[src/rtl/ls_mem_ctrl_pkg.sv]
// Shared definitions for the load/store memory controller: operation codes,
// bus types, FSM state encodings and the queued request record.
package ls_mem_ctrl_pkg;

   localparam logic READ_SIGNAL  = 1'b0;
   localparam logic WRITE_SIGNAL = 1'b1;

   localparam logic [31:0] NULL_PTR = 32'h0000_0000;

   typedef logic [31:0] addr_t;
   typedef logic [31:0] word_t;
   typedef logic [7:0]  byte_t;

   localparam logic [1:0] ST_IDLE  = 2'd0;
   localparam logic [1:0] ST_READ  = 2'd1;
   localparam logic [1:0] ST_RWAIT = 2'd2;
   localparam logic [1:0] ST_WRITE = 2'd3;

   // 73-bit queued request
   typedef struct packed {
      logic  oper;
      addr_t addr;
      byte_t size;
      word_t data;
   } ls_req_t;

   // Byte count from the low size bits: 0 means one byte, anything above 4 is four.
   function automatic logic [2:0] size_to_n(input logic [2:0] sz);
      if (sz == 3'd0)
         return 3'd1;
      else if (sz > 3'd4)
         return 3'd4;
      else
         return sz;
   endfunction

endpackage

[src/rtl/ls_mem_ctrl_if.sv]
// Bus bundle between the LS execute unit / external RAM (master side) and
// the memory controller (slave side).
interface ls_mem_ctrl_if;
   import ls_mem_ctrl_pkg::*;

   // Handshake: a request is transferred at a posedge where en_ls=1, the FIFO
   // has room and in_fifo is low; in_fifo is then high for exactly one cycle,
   // and en_ls held during that cycle is treated as the same request.
   logic  rdy;
   logic  en_ls;
   logic  ls_oper;
   addr_t ls_addr;
   byte_t ls_size;
   word_t ls_data;
   logic  in_fifo;
   logic  finish;
   word_t ls_data_out;
   byte_t mem_din;
   byte_t mem_dout;
   addr_t mem_a;
   logic  mem_wr;
   logic  io_buffer_full;

   modport slave (
      input  rdy, en_ls, ls_oper, ls_addr, ls_size, ls_data, mem_din, io_buffer_full,
      output in_fifo, finish, ls_data_out, mem_dout, mem_a, mem_wr
   );

   modport master (
      output rdy, en_ls, ls_oper, ls_addr, ls_size, ls_data, mem_din, io_buffer_full,
      input  in_fifo, finish, ls_data_out, mem_dout, mem_a, mem_wr
   );

endinterface

[src/rtl/ls_mem_ctrl_req_fifo.sv]
// In-order circular request FIFO (module ls_req_fifo); head entry is always
// visible on dout_o while not empty.
module ls_req_fifo
   import ls_mem_ctrl_pkg::*;
#(
   parameter int DEPTH = 4
) (
   input  logic    clk,
   input  logic    rst,
   input  logic    push_i,
   input  logic    pop_i,
   input  ls_req_t din_i,
   output ls_req_t dout_o,
   output logic    full_o,
   output logic    empty_o
);

   localparam int PW = $clog2(DEPTH);
   localparam logic [PW:0] FULL_CNT = (PW+1)'(DEPTH);

   ls_req_t       mem_q [DEPTH];
   logic [PW-1:0] head_q, tail_q;
   logic [PW:0]   count_q;
   logic          do_push, do_pop;

   assign full_o  = (count_q == FULL_CNT);
   assign empty_o = (count_q == '0);
   assign do_push = push_i & ~full_o;
   assign do_pop  = pop_i & ~empty_o;
   assign dout_o  = mem_q[head_q];

   always_ff @(posedge clk) begin
      if (rst) begin
         head_q  <= '0;
         tail_q  <= '0;
         count_q <= '0;
      end else begin
         if (do_push) tail_q <= tail_q + 1'b1;
         if (do_pop)  head_q <= head_q + 1'b1;
         if (do_push && !do_pop)
            count_q <= count_q + 1'b1;
         else if (!do_push && do_pop)
            count_q <= count_q - 1'b1;
      end
   end

   always_ff @(posedge clk) begin
      if (do_push) mem_q[tail_q] <= din_i;
   end

endmodule

[src/rtl/ls_mem_ctrl.sv]
// Load/store responder: queues requests and serialises them into byte accesses
// on the 8-bit RAM port. Optional macro IO_STALL_EN stalls writes to IO_ADDR.
module ls_mem_ctrl
   import ls_mem_ctrl_pkg::*;
#(
   parameter int    DEPTH   = 4,
   parameter addr_t IO_ADDR = 32'h0003_0000
) (
   input  logic            clk,
   input  logic            rst,
   ls_mem_ctrl_if.slave    bus,
   output logic [1:0]      dbg_state_o
);

   ls_req_t     head;
   logic        full, empty, push, pop, stall, last;
   logic [1:0]  state_q, state_d, idx_q, idx_d;
   logic [2:0]  n_q, n_d;
   addr_t       addr_q, addr_d, cur_addr;
   word_t       data_q, data_d, dout_q, dout_d;
   logic [23:0] acc_q, acc_d;
   logic        in_fifo_q, finish_q, finish_d;
   logic        unused_size;

   assign push = bus.en_ls & ~full & ~in_fifo_q;

   ls_req_fifo #(.DEPTH(DEPTH)) u_fifo (
      .clk     (clk),
      .rst     (rst),
      .push_i  (push & bus.rdy),
      .pop_i   (pop & bus.rdy),
      .din_i   ({bus.ls_oper, bus.ls_addr, bus.ls_size, bus.ls_data}),
      .dout_o  (head),
      .full_o  (full),
      .empty_o (empty)
   );

   assign unused_size = ^head.size[7:3];
   assign cur_addr    = addr_q + {30'd0, idx_q};
   assign last        = ({1'b0, idx_q} == (n_q - 3'd1));

`ifdef IO_STALL_EN
   assign stall = (state_q == ST_WRITE) && (cur_addr == IO_ADDR) && bus.io_buffer_full;
`else
   logic unused_io;
   assign unused_io = ^{bus.io_buffer_full, IO_ADDR};
   assign stall     = 1'b0;
`endif

   always_comb begin
      state_d  = state_q;
      idx_d    = idx_q;
      n_d      = n_q;
      addr_d   = addr_q;
      data_d   = data_q;
      acc_d    = acc_q;
      dout_d   = dout_q;
      finish_d = 1'b0;
      pop      = 1'b0;
      case (state_q)
         ST_IDLE: begin
            if (!empty) begin
               pop     = 1'b1;
               addr_d  = head.addr;
               data_d  = head.data;
               n_d     = size_to_n(head.size[2:0]);
               idx_d   = 2'd0;
               acc_d   = '0;
               state_d = (head.oper == WRITE_SIGNAL) ? ST_WRITE : ST_READ;
            end
         end
         ST_READ: begin
            // RAM data lags the address by one cycle, so byte i-1 arrives while index i is driven
            if (idx_q != 2'd0) acc_d = {acc_q[15:0], bus.mem_din};
            if (last) state_d = ST_RWAIT;
            else      idx_d   = idx_q + 2'd1;
         end
         ST_RWAIT: begin
            dout_d   = {acc_q, bus.mem_din};
            finish_d = 1'b1;
            state_d  = ST_IDLE;
         end
         default: begin
            if (!stall) begin
               if (last) state_d = ST_IDLE;
               else      idx_d   = idx_q + 2'd1;
            end
         end
      endcase
   end

   always_ff @(posedge clk) begin
      if (rst) begin
         state_q   <= ST_IDLE;
         idx_q     <= 2'd0;
         n_q       <= 3'd1;
         addr_q    <= NULL_PTR;
         data_q    <= '0;
         acc_q     <= '0;
         dout_q    <= '0;
         finish_q  <= 1'b0;
         in_fifo_q <= 1'b0;
      end else if (bus.rdy) begin
         state_q   <= state_d;
         idx_q     <= idx_d;
         n_q       <= n_d;
         addr_q    <= addr_d;
         data_q    <= data_d;
         acc_q     <= acc_d;
         dout_q    <= dout_d;
         finish_q  <= finish_d;
         in_fifo_q <= push;
      end
   end

   always_comb begin
      bus.mem_a    = NULL_PTR;
      bus.mem_dout = 8'h00;
      bus.mem_wr   = 1'b0;
      if (state_q == ST_READ) begin
         bus.mem_a = cur_addr;
      end else if (state_q == ST_WRITE) begin
         bus.mem_a    = cur_addr;
         bus.mem_dout = data_q[{idx_q, 3'b000} +: 8];
         bus.mem_wr   = ~stall;
      end
   end

   assign bus.in_fifo     = in_fifo_q;
   assign bus.finish      = finish_q;
   assign bus.ls_data_out = dout_q;
   assign dbg_state_o     = state_q;

endmodule

[src/flat_wrapper.sv]
// flat-port wrapper written by rule: the top's interface ports become plain ports
module ls_mem_ctrl_flat import ls_mem_ctrl_pkg::*;
#(
   parameter int    DEPTH   = 4,
   parameter addr_t IO_ADDR = 32'h0003_0000
)
  (clk, rst, dbg_state_o, bus_rdy, bus_en_ls, bus_ls_oper, bus_ls_addr, bus_ls_size, bus_ls_data, bus_mem_din, bus_io_buffer_full, bus_in_fifo, bus_finish, bus_ls_data_out, bus_mem_dout, bus_mem_a, bus_mem_wr);
  ls_mem_ctrl_if bus_i ();
  input  logic clk;
  input  logic rst;
  output logic [1:0] dbg_state_o;
  input wire logic [$bits(bus_i.rdy)-1:0] bus_rdy;
  input wire logic [$bits(bus_i.en_ls)-1:0] bus_en_ls;
  input wire logic [$bits(bus_i.ls_oper)-1:0] bus_ls_oper;
  input wire logic [$bits(bus_i.ls_addr)-1:0] bus_ls_addr;
  input wire logic [$bits(bus_i.ls_size)-1:0] bus_ls_size;
  input wire logic [$bits(bus_i.ls_data)-1:0] bus_ls_data;
  input wire logic [$bits(bus_i.mem_din)-1:0] bus_mem_din;
  input wire logic [$bits(bus_i.io_buffer_full)-1:0] bus_io_buffer_full;
  output wire logic [$bits(bus_i.in_fifo)-1:0] bus_in_fifo;
  output wire logic [$bits(bus_i.finish)-1:0] bus_finish;
  output wire logic [$bits(bus_i.ls_data_out)-1:0] bus_ls_data_out;
  output wire logic [$bits(bus_i.mem_dout)-1:0] bus_mem_dout;
  output wire logic [$bits(bus_i.mem_a)-1:0] bus_mem_a;
  output wire logic [$bits(bus_i.mem_wr)-1:0] bus_mem_wr;
  assign bus_i.rdy = bus_rdy;
  assign bus_i.en_ls = bus_en_ls;
  assign bus_i.ls_oper = bus_ls_oper;
  assign bus_i.ls_addr = bus_ls_addr;
  assign bus_i.ls_size = bus_ls_size;
  assign bus_i.ls_data = bus_ls_data;
  assign bus_i.mem_din = bus_mem_din;
  assign bus_i.io_buffer_full = bus_io_buffer_full;
  assign bus_in_fifo = bus_i.in_fifo;
  assign bus_finish = bus_i.finish;
  assign bus_ls_data_out = bus_i.ls_data_out;
  assign bus_mem_dout = bus_i.mem_dout;
  assign bus_mem_a = bus_i.mem_a;
  assign bus_mem_wr = bus_i.mem_wr;
  ls_mem_ctrl #(.DEPTH(DEPTH), .IO_ADDR(IO_ADDR)) u_core (.clk(clk), .rst(rst), .bus(bus_i), .dbg_state_o(dbg_state_o));
endmodule
[config.mk]
export PLATFORM = ihp-sg13g2
export DESIGN_NAME = ls_mem_ctrl_flat
export DESIGN_NICKNAME = d
export VERILOG_FILES = /design/src/rtl/ls_mem_ctrl_pkg.sv /design/src/rtl/ls_mem_ctrl_if.sv /design/src/rtl/ls_mem_ctrl_req_fifo.sv /design/src/rtl/ls_mem_ctrl.sv /design/src/flat_wrapper.sv
export SDC_FILE = /design/constraint.sdc
export NUM_CORES = 1
export LEC_CHECK = 0
export BUFFER_PORTS_ARGS = -buffer_cell sg13g2_buf_2
export CAP_MARGIN = 20
export CELL_PAD_IN_SITES_DETAIL_PLACEMENT = 0
export CELL_PAD_IN_SITES_GLOBAL_PLACEMENT = 1
export CORE_MARGIN = 22
export CORE_UTILIZATION = 54
export DETAILED_ROUTE_END_ITERATION = 6
export PLACE_DENSITY_LB_ADDON = 0.2
export SLEW_MARGIN = 15
export SYNTH_ARGS = -nofsm -noshare
export SYNTH_HDL_FRONTEND = slang
export SYNTH_SLANG_ARGS = --single-unit
[constraint.sdc]
create_clock -name clk -period 3.55 [get_ports clk]
set_input_delay 0.71 -clock clk [delete_from_list [all_inputs] [get_ports clk]]
set_output_delay 0.71 -clock clk [all_outputs]
set_load 0.02 [all_outputs]
# Word-level counts from Yosys, hierarchy flattened
# Memory sizes are Yosys's and may differ from the RTL's. A register that Yosys moved wholly into a read port is not among the register bits.
# Index checks and enable logic that the tools add are counted.
[totals] regBits=136 mem_bits_rw=292 out_inout_bits=77 n_memories=1 in_bits=86 wordCells=85
[op_classes] reduce_logical=16 shift=1 n_addsub=7 n_lt_le_gt_ge=1 n_eq_ne=9 bitwise_logic=10 muxes=28
[mem_list] name="u_core.u_fifo.mem_q" words=4 word_bits=73 read_ports=1 rd_clocked_by_memory_dff=1 wr=1 line_no="ls_mem_ctrl_req_fifo.sv:21" source="ls_req_t mem_q [DEPTH];"
[ops] op="$mux W32" count=2
[ops] op="$mux W24" count=2
[ops] op="$pmux W24 S2" count=1
[ops] op="$add A32 B2 Y32" count=1
[ops] op="$shiftx A32 B6 Y8" count=1
[ops] op="$mux W2" count=8
[ops] op="$mux W8" count=2
[ops] op="$mux W3" count=4
[ops] op="$reduce_and A4 Y1" count=3
[ops] op="$mux W1" count=7
[ops] op="$add A2 B1 Y2 const B" count=3
[ops] op="$and A1 B1 Y1" count=6
[ops] op="$logic_not A3 Y1" count=2
[ops] op="$pmux W2 S3" count=1
[ops] op="$reduce_bool A2 Y1" count=3
[ops] op="$sub A3 B1 Y3 const B" count=2
[ops] op="$eq A2 B2 Y1 const B" count=2
[ops] op="$ne A2 B1 Y1 const B" count=2
[ops] op="$ne A2 B2 Y1 const B" count=2
[ops] op="$not A1 Y1" count=4
[ops] op="$pmux W2 S2" count=1
[ops] op="$add A3 B1 Y3 const B" count=1
[ops] op="$eq A2 B3 Y1" count=1
[ops] op="$eq A3 B3 Y1 const B" count=1
[ops] op="other kinds (8)" count=10

# Logic depth before layout (Yosys ltp)
# Gate-level depths: netlist of run 1.
[logic_depth] depth_word=10 ltp_mapped=10 ltp_nobuf=5

# By module
# Synthesis of run 1 repeated with hierarchy kept, for this count alone.
[hier_totals] cells_unflattened=1532 area_unflattened_um2=36547.4
[modules_own_cells] module="ls_req_fifo" cells_each=766 seq_area_each_um2=14745.6 area_each_um2=24461.7 n_inst=1
[modules_own_cells] module="ls_mem_ctrl" cells_each=766 seq_area_each_um2=6319.6 area_each_um2=12085.6 n_inst=1

# Least setup slack after synthesis of run 1
# No wires, ideal clock.
[synth_timing] path_kind="register -> output" startpoint="register u_core.addr_q[9]" endpoint="output bus_mem_a[30]" setup_slack_ns=1.547 path_stages_with_launch=10 path_buffers=4 required_time_ns=2.840 arrival_ns=1.293 cell_sequence="dfrbpq_1 > buf_16 > nand3_1 > buf_4 > or4_1 > buf_4 > or3_2 > buf_2 > or3_1 > a21oi_1"
[synth_between] elab_chain_cells=3
[synth_rtl] element="start: declaration" line_no="ls_mem_ctrl.sv:19" source="addr_t addr_q, addr_d, cur_addr;"
[synth_rtl] element="start signal: assignment" line_no="ls_mem_ctrl.sv:107" source="addr_q <= addr_d;"
[synth_rtl] element="$add A32 B2 Y32 (*)" line_no="ls_mem_ctrl.sv:39" source="assign cur_addr = addr_q + {30'd0, idx_q};"
[synth_rtl] element="$mux W32" line_no="ls_mem_ctrl.sv:122" source="end else if (state_q == ST_WRITE) begin"
[synth_rtl] element="$mux W32 (*)" line_no="ls_mem_ctrl.sv:120" source="if (state_q == ST_READ) begin"
[synth_rtl] element="end: declaration" line_no="flat_wrapper.sv:24" source="output wire logic [$bits(bus_i.mem_a)-1:0] bus_mem_a;"
# Mark *: on every way between the ends. The rest lies on a longest branch, timed or not.

# Worst setup path in the final report of run 1
[layout_timing] startpoint="register u_core.idx_q[0]" endpoint="output bus_mem_a[30]"
[layout_between] elab_chain_cells=3
[layout_rtl] element="start: declaration" line_no="ls_mem_ctrl.sv:17" source="logic [1:0] state_q, state_d, idx_q, idx_d;"
[layout_rtl] element="start signal: assignment" line_no="ls_mem_ctrl.sv:105" source="idx_q <= idx_d;"
[layout_rtl] element="$add A32 B2 Y32 (*)" line_no="ls_mem_ctrl.sv:39"
[layout_rtl] element="$mux W32" line_no="ls_mem_ctrl.sv:122"
[layout_rtl] element="$mux W32 (*)" line_no="ls_mem_ctrl.sv:120"
# Marks and branches as above.

==> results of run 1 <==
-- logic make-up after synthesis --
group                     synth area share (%)
DFF                                       57.8
and+or+nand+nor                           9.28
muxes                                     22.8
buffers and inverters                     4.86
AOI/OAI and AO/OA                         4.04
xor gates and xnor gates                  1.21
other                                   0.0209
-- layout by cell type, fill, tap and decap left out, types with 4 or more instances in the layout --
master / n
buf_8: 9
nand4_1: 5
o21ai_1: 9
nand2_1: 237
dfrbpq_1: 410
nor2_1: 47
mux2_1: 278
buf_16: 57
buf_2: 164
xnor2_1: 24
and2_1: 8
nor3_1: 8
nand3_1: 38
a22oi_1: 4
nor2b_1: 16
nor4_1: 11
mux4_1: 76
nand3b_1: 4
tiehi: 410
or3_1: 5
inv_1: 11
nand2b_1: 6
xor2_1: 5
a21oi_1: 135
buf_1: 135
-- critical path, cell delays in order (launching register included) --
cell,delay [ps]
dfrbpq_1,260
a22oi_1,210
or3_1,270
buf_1,190
or3_2,280
or3_1,170
a21oi_1,90
buf_2,130
-- metrics by stage --
step           area (um2)  utilization, %  total power [mW]  hold WS [ps]
2_1_floorplan       37700               -              8.42           273
5_1_grt             41400            65.5              12.9           313
3_5_place_dp        38600            61.0              8.73           289
3_3_place_gp        38600            61.0              8.69           285
6_report            41400            65.5              12.5           293
4_1_cts             41400            65.5              12.5           296
-- where the power goes --
group | internal (mW) | switching [mW]
logic | 0.717 | 0.494
registers | 7.21 | 0.266
clock network | 2.50 | 1.31
-- Yosys cell counts (4+ instances only) --
cell	instances	share of area, %
a21oi_1	135	3.5
a22oi_1	4	0.12
and2_1	8	0.21
buf_1	59	1.2
buf_2	47	1.2
buf_4	21	0.88
buf_8	18	1.2
dfrbpq_1	410	58
inv_1	11	0.17
mux2_1	278	15
mux4_1	76	8.3
nand2_1	237	4.9
nand2b_1	6	0.16
nand3_1	38	0.99
nand3b_1	4	0.15
nand4_1	5	0.16
nor2_1	47	0.98
nor2b_1	16	0.42
nor3_1	8	0.21
nor4_1	11	0.34
o21ai_1	9	0.23
or3_1	5	0.18
xnor2_1	24	1.0
xor2_1	5	0.21
-- flip-flops by register name (all words and copies together) (netlist names), named ones only --
signal and cells:
u_core.data_q 32, u_core.bus.in_fifo 1, u_core.u_fifo.tail_q 2, u_core.dbg_state_o 2, u_core.u_fifo.mem_q 272, u_core.addr_q 32
u_core.bus.finish 1, u_core.u_fifo.count_q 3, u_core.bus.ls_data_out 32, u_core.n_q 3, u_core.acc_q 24, u_core.idx_q 2
u_core.u_fifo.head_q 2
-- layer usage --
| metal | vias up | wire length (um) | global-route usage, % |
|---|---|---|---|
| Metal1 | 6506 | - | - |
| Metal2 | 5436 | 34200 | 22.7 |
| Metal3 | 111 | 24800 | 13.2 |
| Metal4 | 0 | 634 | 0 |
| Metal5 | - | 0 | 0 |
-- worst min-delay path by stage --
stage                          startpoint                          to  slack (ps)  cells past startpoint
5_1_grt        u_core.bus.ls_data_out[17]  u_core.bus.ls_data_out[17]         310                      2
4_1_cts                  u_core.acc_q[20]            u_core.acc_q[20]         300                      2
3_3_place_gp             u_core.acc_q[18]            u_core.acc_q[18]         290                      2
6_report                 u_core.acc_q[18]            u_core.acc_q[18]         290                      2
3_5_place_dp             u_core.acc_q[20]            u_core.acc_q[20]         290                      2
2_1_floorplan            u_core.acc_q[16]            u_core.acc_q[16]         270                      2
-- layout make-up --
class	count	area [um2]	share of cell area, %
Clock buffer	66	2800	6.76
Tie cell	410	2980	7.19
Inverter	11	59.9	0.145
Timing Repair Buffer	300	2480	6.00
Multi-Input combinational cell	934	13000	31.4
Sequential cell	410	20100	48.5
==> summary.md, run 1 <==
| Metric | Value |
|---|---|
| Status | `finished clean` |
| Synthesis-stage register bit count | `between 400 and 500` |
| Worst VDD drop | `about 5 mV` |
| Global-route wire length before repair | `between 90000 and 100000 um` |
| Wirelength per Cell | `28.0 um` |
| Gpl congestion | `0.519` |
| FF-to-FF path depth | `7` |
| CTS tree | `done` |
| Setup_tns | `0 ps` |
| Rows | `66` |
| Number of global-route vias before repair | `about 13k` |
| Fraction of layout cells with a size suffix above 1 | `11.1%` |
| Core Region | `roughly 63000 um2` |
| Post-Synthesis Cells | `around 1.5k` |
| Fmax achieved | `between 300 and 400 MHz` |
| Avg Inst Size Synth | `between 20 and 25 um2` |
| Fin crit period | `approximately 2600 ps` |
| Vias per Instance | `approximately 5.7` |
| Worst Max-Slew Pin Slew | `~800 ps` |
| Clock buffer depth | `3` |
| Max H-tree Level | `3` |
| Finished Layout Cells | `2131` |
| Cell Area, Synth | `~35000 um2` |
| Clock Latency Late Sink | `approximately 340 ps` |
| Initial antenna violation count | `0` |
| R2r setup slk | `about 1500 ps` |
| Worst reg2reg path endpoint | `u_core.u_fifo.mem_q[0][25]` |
| Tot GR Track Use | `around 8.7%` |
| Total die area | `just under 90000 um2` |
| CTS Buf Count | `61` |
| Die Y | `about 300 um` |
| PwrDens | `between 300 and 400 nW/um2` |
| Leak | `1630 nW` |
| IO buf count | `about 160` |
| Final-stage net count | `~2.2k` |
| Place WS | `between 800 and 900 ps` |
| Die Span X | `between 200 and 300 um` |
| Final wirelength | `a little under 60000 um` |
| CP Max Fanout | `8` |
| Pins over their fanout limit | `0` |
| Ys Warns | `1` |
| Area delta synth->final | `19.0%` |
| Arrival @ worst endpoint | `approximately 1900 ps` |
| Post-synthesis cell type count | `38` |
| Routed Antenna Nets | `0` |
| RSZ-0062 raised after global routing | `no` |
| # Taps | `0` |
| 1st-pass router iterations | `4` |
| Final Max Tran Viols | `0` |
| Post-CTS Hold Fix Bufs | `0` |
| Ant. Diodes | `0` |
| DR vias | `around 12k` |
| Clock sink count | `between 400 and 500` |
| Post-Place Cells | `2065` |
| Overflow after GRT | `0` |
| Hold/Removal Path Class | `reg -> reg` |
| Slew HR | `67.9%` |
| Crit. Startpoint | `u_core.idx_q[0]` |
| Final Hold Viols | `0` |
| Top FF cell, synth | `dfrbpq_1` |
| Hpwl dp | `46100 um` |
| Initial DRC Count | `approximately 500` |
| Maxcap violations | `0` |
| DRC | `0` |
| Initial core utilization | `55.0%` |
| Final setup viols | `0` |
| Reg-to-reg critical path startpoint | `u_core.bus.in_fifo` |
| Sequential share of the synthesized area | `57.8%` |
| Post-cts sizing count | `0` |
| CP startpoint kind | `flop` |
| CTS Root Cell | `buf_8` |
| Final setup margin | `approximately 920 ps` |
| Worst setup EP type | `primary output` |
| CP Class | `reg -> out` |
| Clock Skews | `about 10 ps` |
| Reg clk slew, reported paths | `~30 ps` |
| Pin count of the biggest net entering global routing | `9` |
| # IOs | `roughly 160` |
| CP endpoint | `bus_mem_a[30]` |
| Fill cell count | `approximately 2.9k` |
| Tcrit/Tclk final | `74.2%` |
| Worst Path Required | `around 2800 ps` |
| Post-CTS setup buffers | `0` |
(Power assumes the default switching activity.)
==> inputs of run 2 (changes only) <==
--- a/config.mk
+++ b/config.mk
@@ -10,7 +10,7 @@
 export CELL_PAD_IN_SITES_DETAIL_PLACEMENT = 0
 export CELL_PAD_IN_SITES_GLOBAL_PLACEMENT = 1
 export CORE_MARGIN = 22
-export CORE_UTILIZATION = 54
+export CORE_UTILIZATION = 46
 export DETAILED_ROUTE_END_ITERATION = 6
 export PLACE_DENSITY_LB_ADDON = 0.2
 export SLEW_MARGIN = 15
==> constraint.sdc (replaced) <==
create_clock -name clk -period 2.2 [get_ports clk]
set_input_delay 0.44 -clock clk [delete_from_list [all_inputs] [get_ports clk]]
set_output_delay 0.44 -clock clk [all_outputs]
set_load 0.02 [all_outputs]
==> summary.md, run 2 (synthesized netlist as in run 1, its figures left out) <==
| Metric | Value |
|---|---|
| Top reg by flops | `u_core.u_fifo.mem_q` |
| Overflow after GRT | `0` |
| Hpwl dp | `~48000 um` |
| Most common cell after layout, fill and taps aside | `tiehi` |
| Leak | `2300 nW` |
| Arrival @ worst endpoint | `about 1600 ps` |
| Initial core utilization | `between 40 and 50%` |
| Pins over their fanout limit | `0` |
| Maxcap violations | `0` |
| Finished Layout Cells | `roughly 2.2k` |
| Fraction of layout cells with a size suffix above 1 | `approximately 12%` |
| Fin crit period | `around 2100 ps` |
| # Taps | `0` |
| Die Span X | `319 um` |
| Global-route wire length before repair | `95200 um` |
| Slowest stage cell, crit path | `or4_1` |
| Max reg flops | `~270` |
| Final setup viols | `0` |
| Cells along the critical path | `nand3_1, or4_1, buf_4, or3_2, buf_1, o21ai_1, a21oi_1, buf_2` |
| Final Hold Viols | `0` |
| Worst VDD drop | `18.8 mV` |
| Post-CTS Hold Fix Bufs | `0` |
| Post-Route Utilization | `between 50% and 60%` |
| Place WS | `around 310 ps` |
| CTS Buf Count | `slightly above 60` |
| Setup_tns | `0 ps` |
| Worst setup EP type | `primary output` |
| CTS tree | `done` |
| Worst Path Required | `between 1500 and 2000 ps` |
| Post-Place Cells | `~2.1k` |
| DR vias | `between 10k and 15k` |
| Tot GR Track Use | `under 10%` |
| Final wirelength | `slightly above 60000 um` |
| Fmax achieved | `between 400 and 500 MHz` |
| Worst Max-Slew Pin Slew | `roughly 450 ps` |
| Total power | `slightly above 20 mW` |
| Hold/Removal Path Class | `in -> reg` |
| PwrDens | `approximately 480 nW/um2` |
| Clock Latency Late Sink | `~350 ps` |
| Pin count of the biggest net entering global routing | `9` |
| Vias per Instance | `5.57` |
| Area delta synth->final | `20.3%` |
| Slew HR | `81.9%` |
| Routed Antenna Nets | `0` |
| Clock sink count | `410` |
| CP Class | `reg -> out` |
| DRC | `0` |
| Final Max Tran Viols | `0` |
| Clock Skews | `~9.4 ps` |
| Tcrit/Tclk final | `between 90% and 100%` |
| CTS Root Cell | `buf_8` |
| Max H-tree Level | `3` |
| 1st-pass router iterations | `4` |
| Reg clk slew, reported paths | `approximately 30 ps` |
| IO buf count | `between 150 and 200` |
| Gpl congestion | `0.528` |
| CP Max Fanout | `8` |
| Number of global-route vias before repair | `13.4k` |
| # IOs | `approximately 160` |
| Final setup margin | `between 100 and 150 ps` |
| Clock buffer depth | `3` |
| Initial antenna violation count | `0` |
| CP max stage delay | `approximately 240 ps` |
| Status | `finished clean` |
| Die Y | `about 320 um` |
| Total die area | `about 100000 um2` |
| Wirelength per Cell | `approximately 29 um` |
| Initial DRC Count | `between 300 and 400` |
| Commonest cells after routing, fill and taps aside | `410 x tiehi, 405 x dfrbpq_1, 278 x mux2_1, 237 x nand2_1, 174 x buf_2` |
| Final-stage net count | `about 2.3k` |
| RSZ-0062 raised after global routing | `yes` |
| Core Region | `roughly 75000 um2` |
| Rows | `about 70` |
| CP startpoint kind | `flop` |
| Ant. Diodes | `0` |
-- run 2: worst max-delay path, delay by kind of cell, from the launching register on --
kind	cells	cell delay, ps
compound gates	2	170
buf+inv	3	310
flops	1	210
simple gates	3	620
-- run 2: routing by layer --
metal / vias up / wire length (um) / GRT usage (%)
Metal1: 6609 / - / -
Metal2: 5426 / 34400 / 19.4
Metal5: - / 0 / 0
Metal3: 59 / 27400 / 12.8
Metal4: 0 / 240 / 0
-- run 2: per-stage QoR --
| stage | hold slack (ps) | area, um2 |
|---|---|---|
| after floorplan | 273 | 37700 |
| after global placement | 285 | 38800 |
| after detailed placement | 286 | 38800 |
| after CTS | 235 | 41600 |
| after global routing | 237 | 41800 |
| final | 276 | 41800 |
-- run 2: worst paths after layout --
kind / start / end / slack [ps] / depth (start not counted)
worst min register to register: u_core.acc_q[21] / u_core.acc_q[21] / 290 / 2
worst max register to register: u_core.dbg_state_o[0] / u_core.bus.ls_data_out[6] / 590 / 8
worst max-delay path: u_core.addr_q[9] / bus_mem_a[26] / 120 / 8
worst min-delay path: bus_mem_din[5] / u_core.bus.ls_data_out[5] / 280 / 3
-- run 2: final cells by class --
| type | count | area, um2 |
|---|---|---|
| Inverter | 11 | 59.9 |
| Sequential cell | 410 | 20100 |
| Tie cell | 410 | 2980 |
| Timing Repair Buffer | 342 | 2880 |
| Clock buffer | 66 | 2800 |
| Multi-Input combinational cell | 934 | 13000 |
| Fill cell | 3904 | 32900 |
-- run 2: repair_timing --
item                       CTS  global route
pin swaps                    2             7
setup buffers                0            13
resized for setup            2            10
setup endpoints to repair   14            22
-- run 2: power by group --
group	switching, mW	internal, mW	total (mW)
sequential	0.414	11.6	12.0
clock	2.16	4.04	6.20
combinational	0.821	1.17	1.99
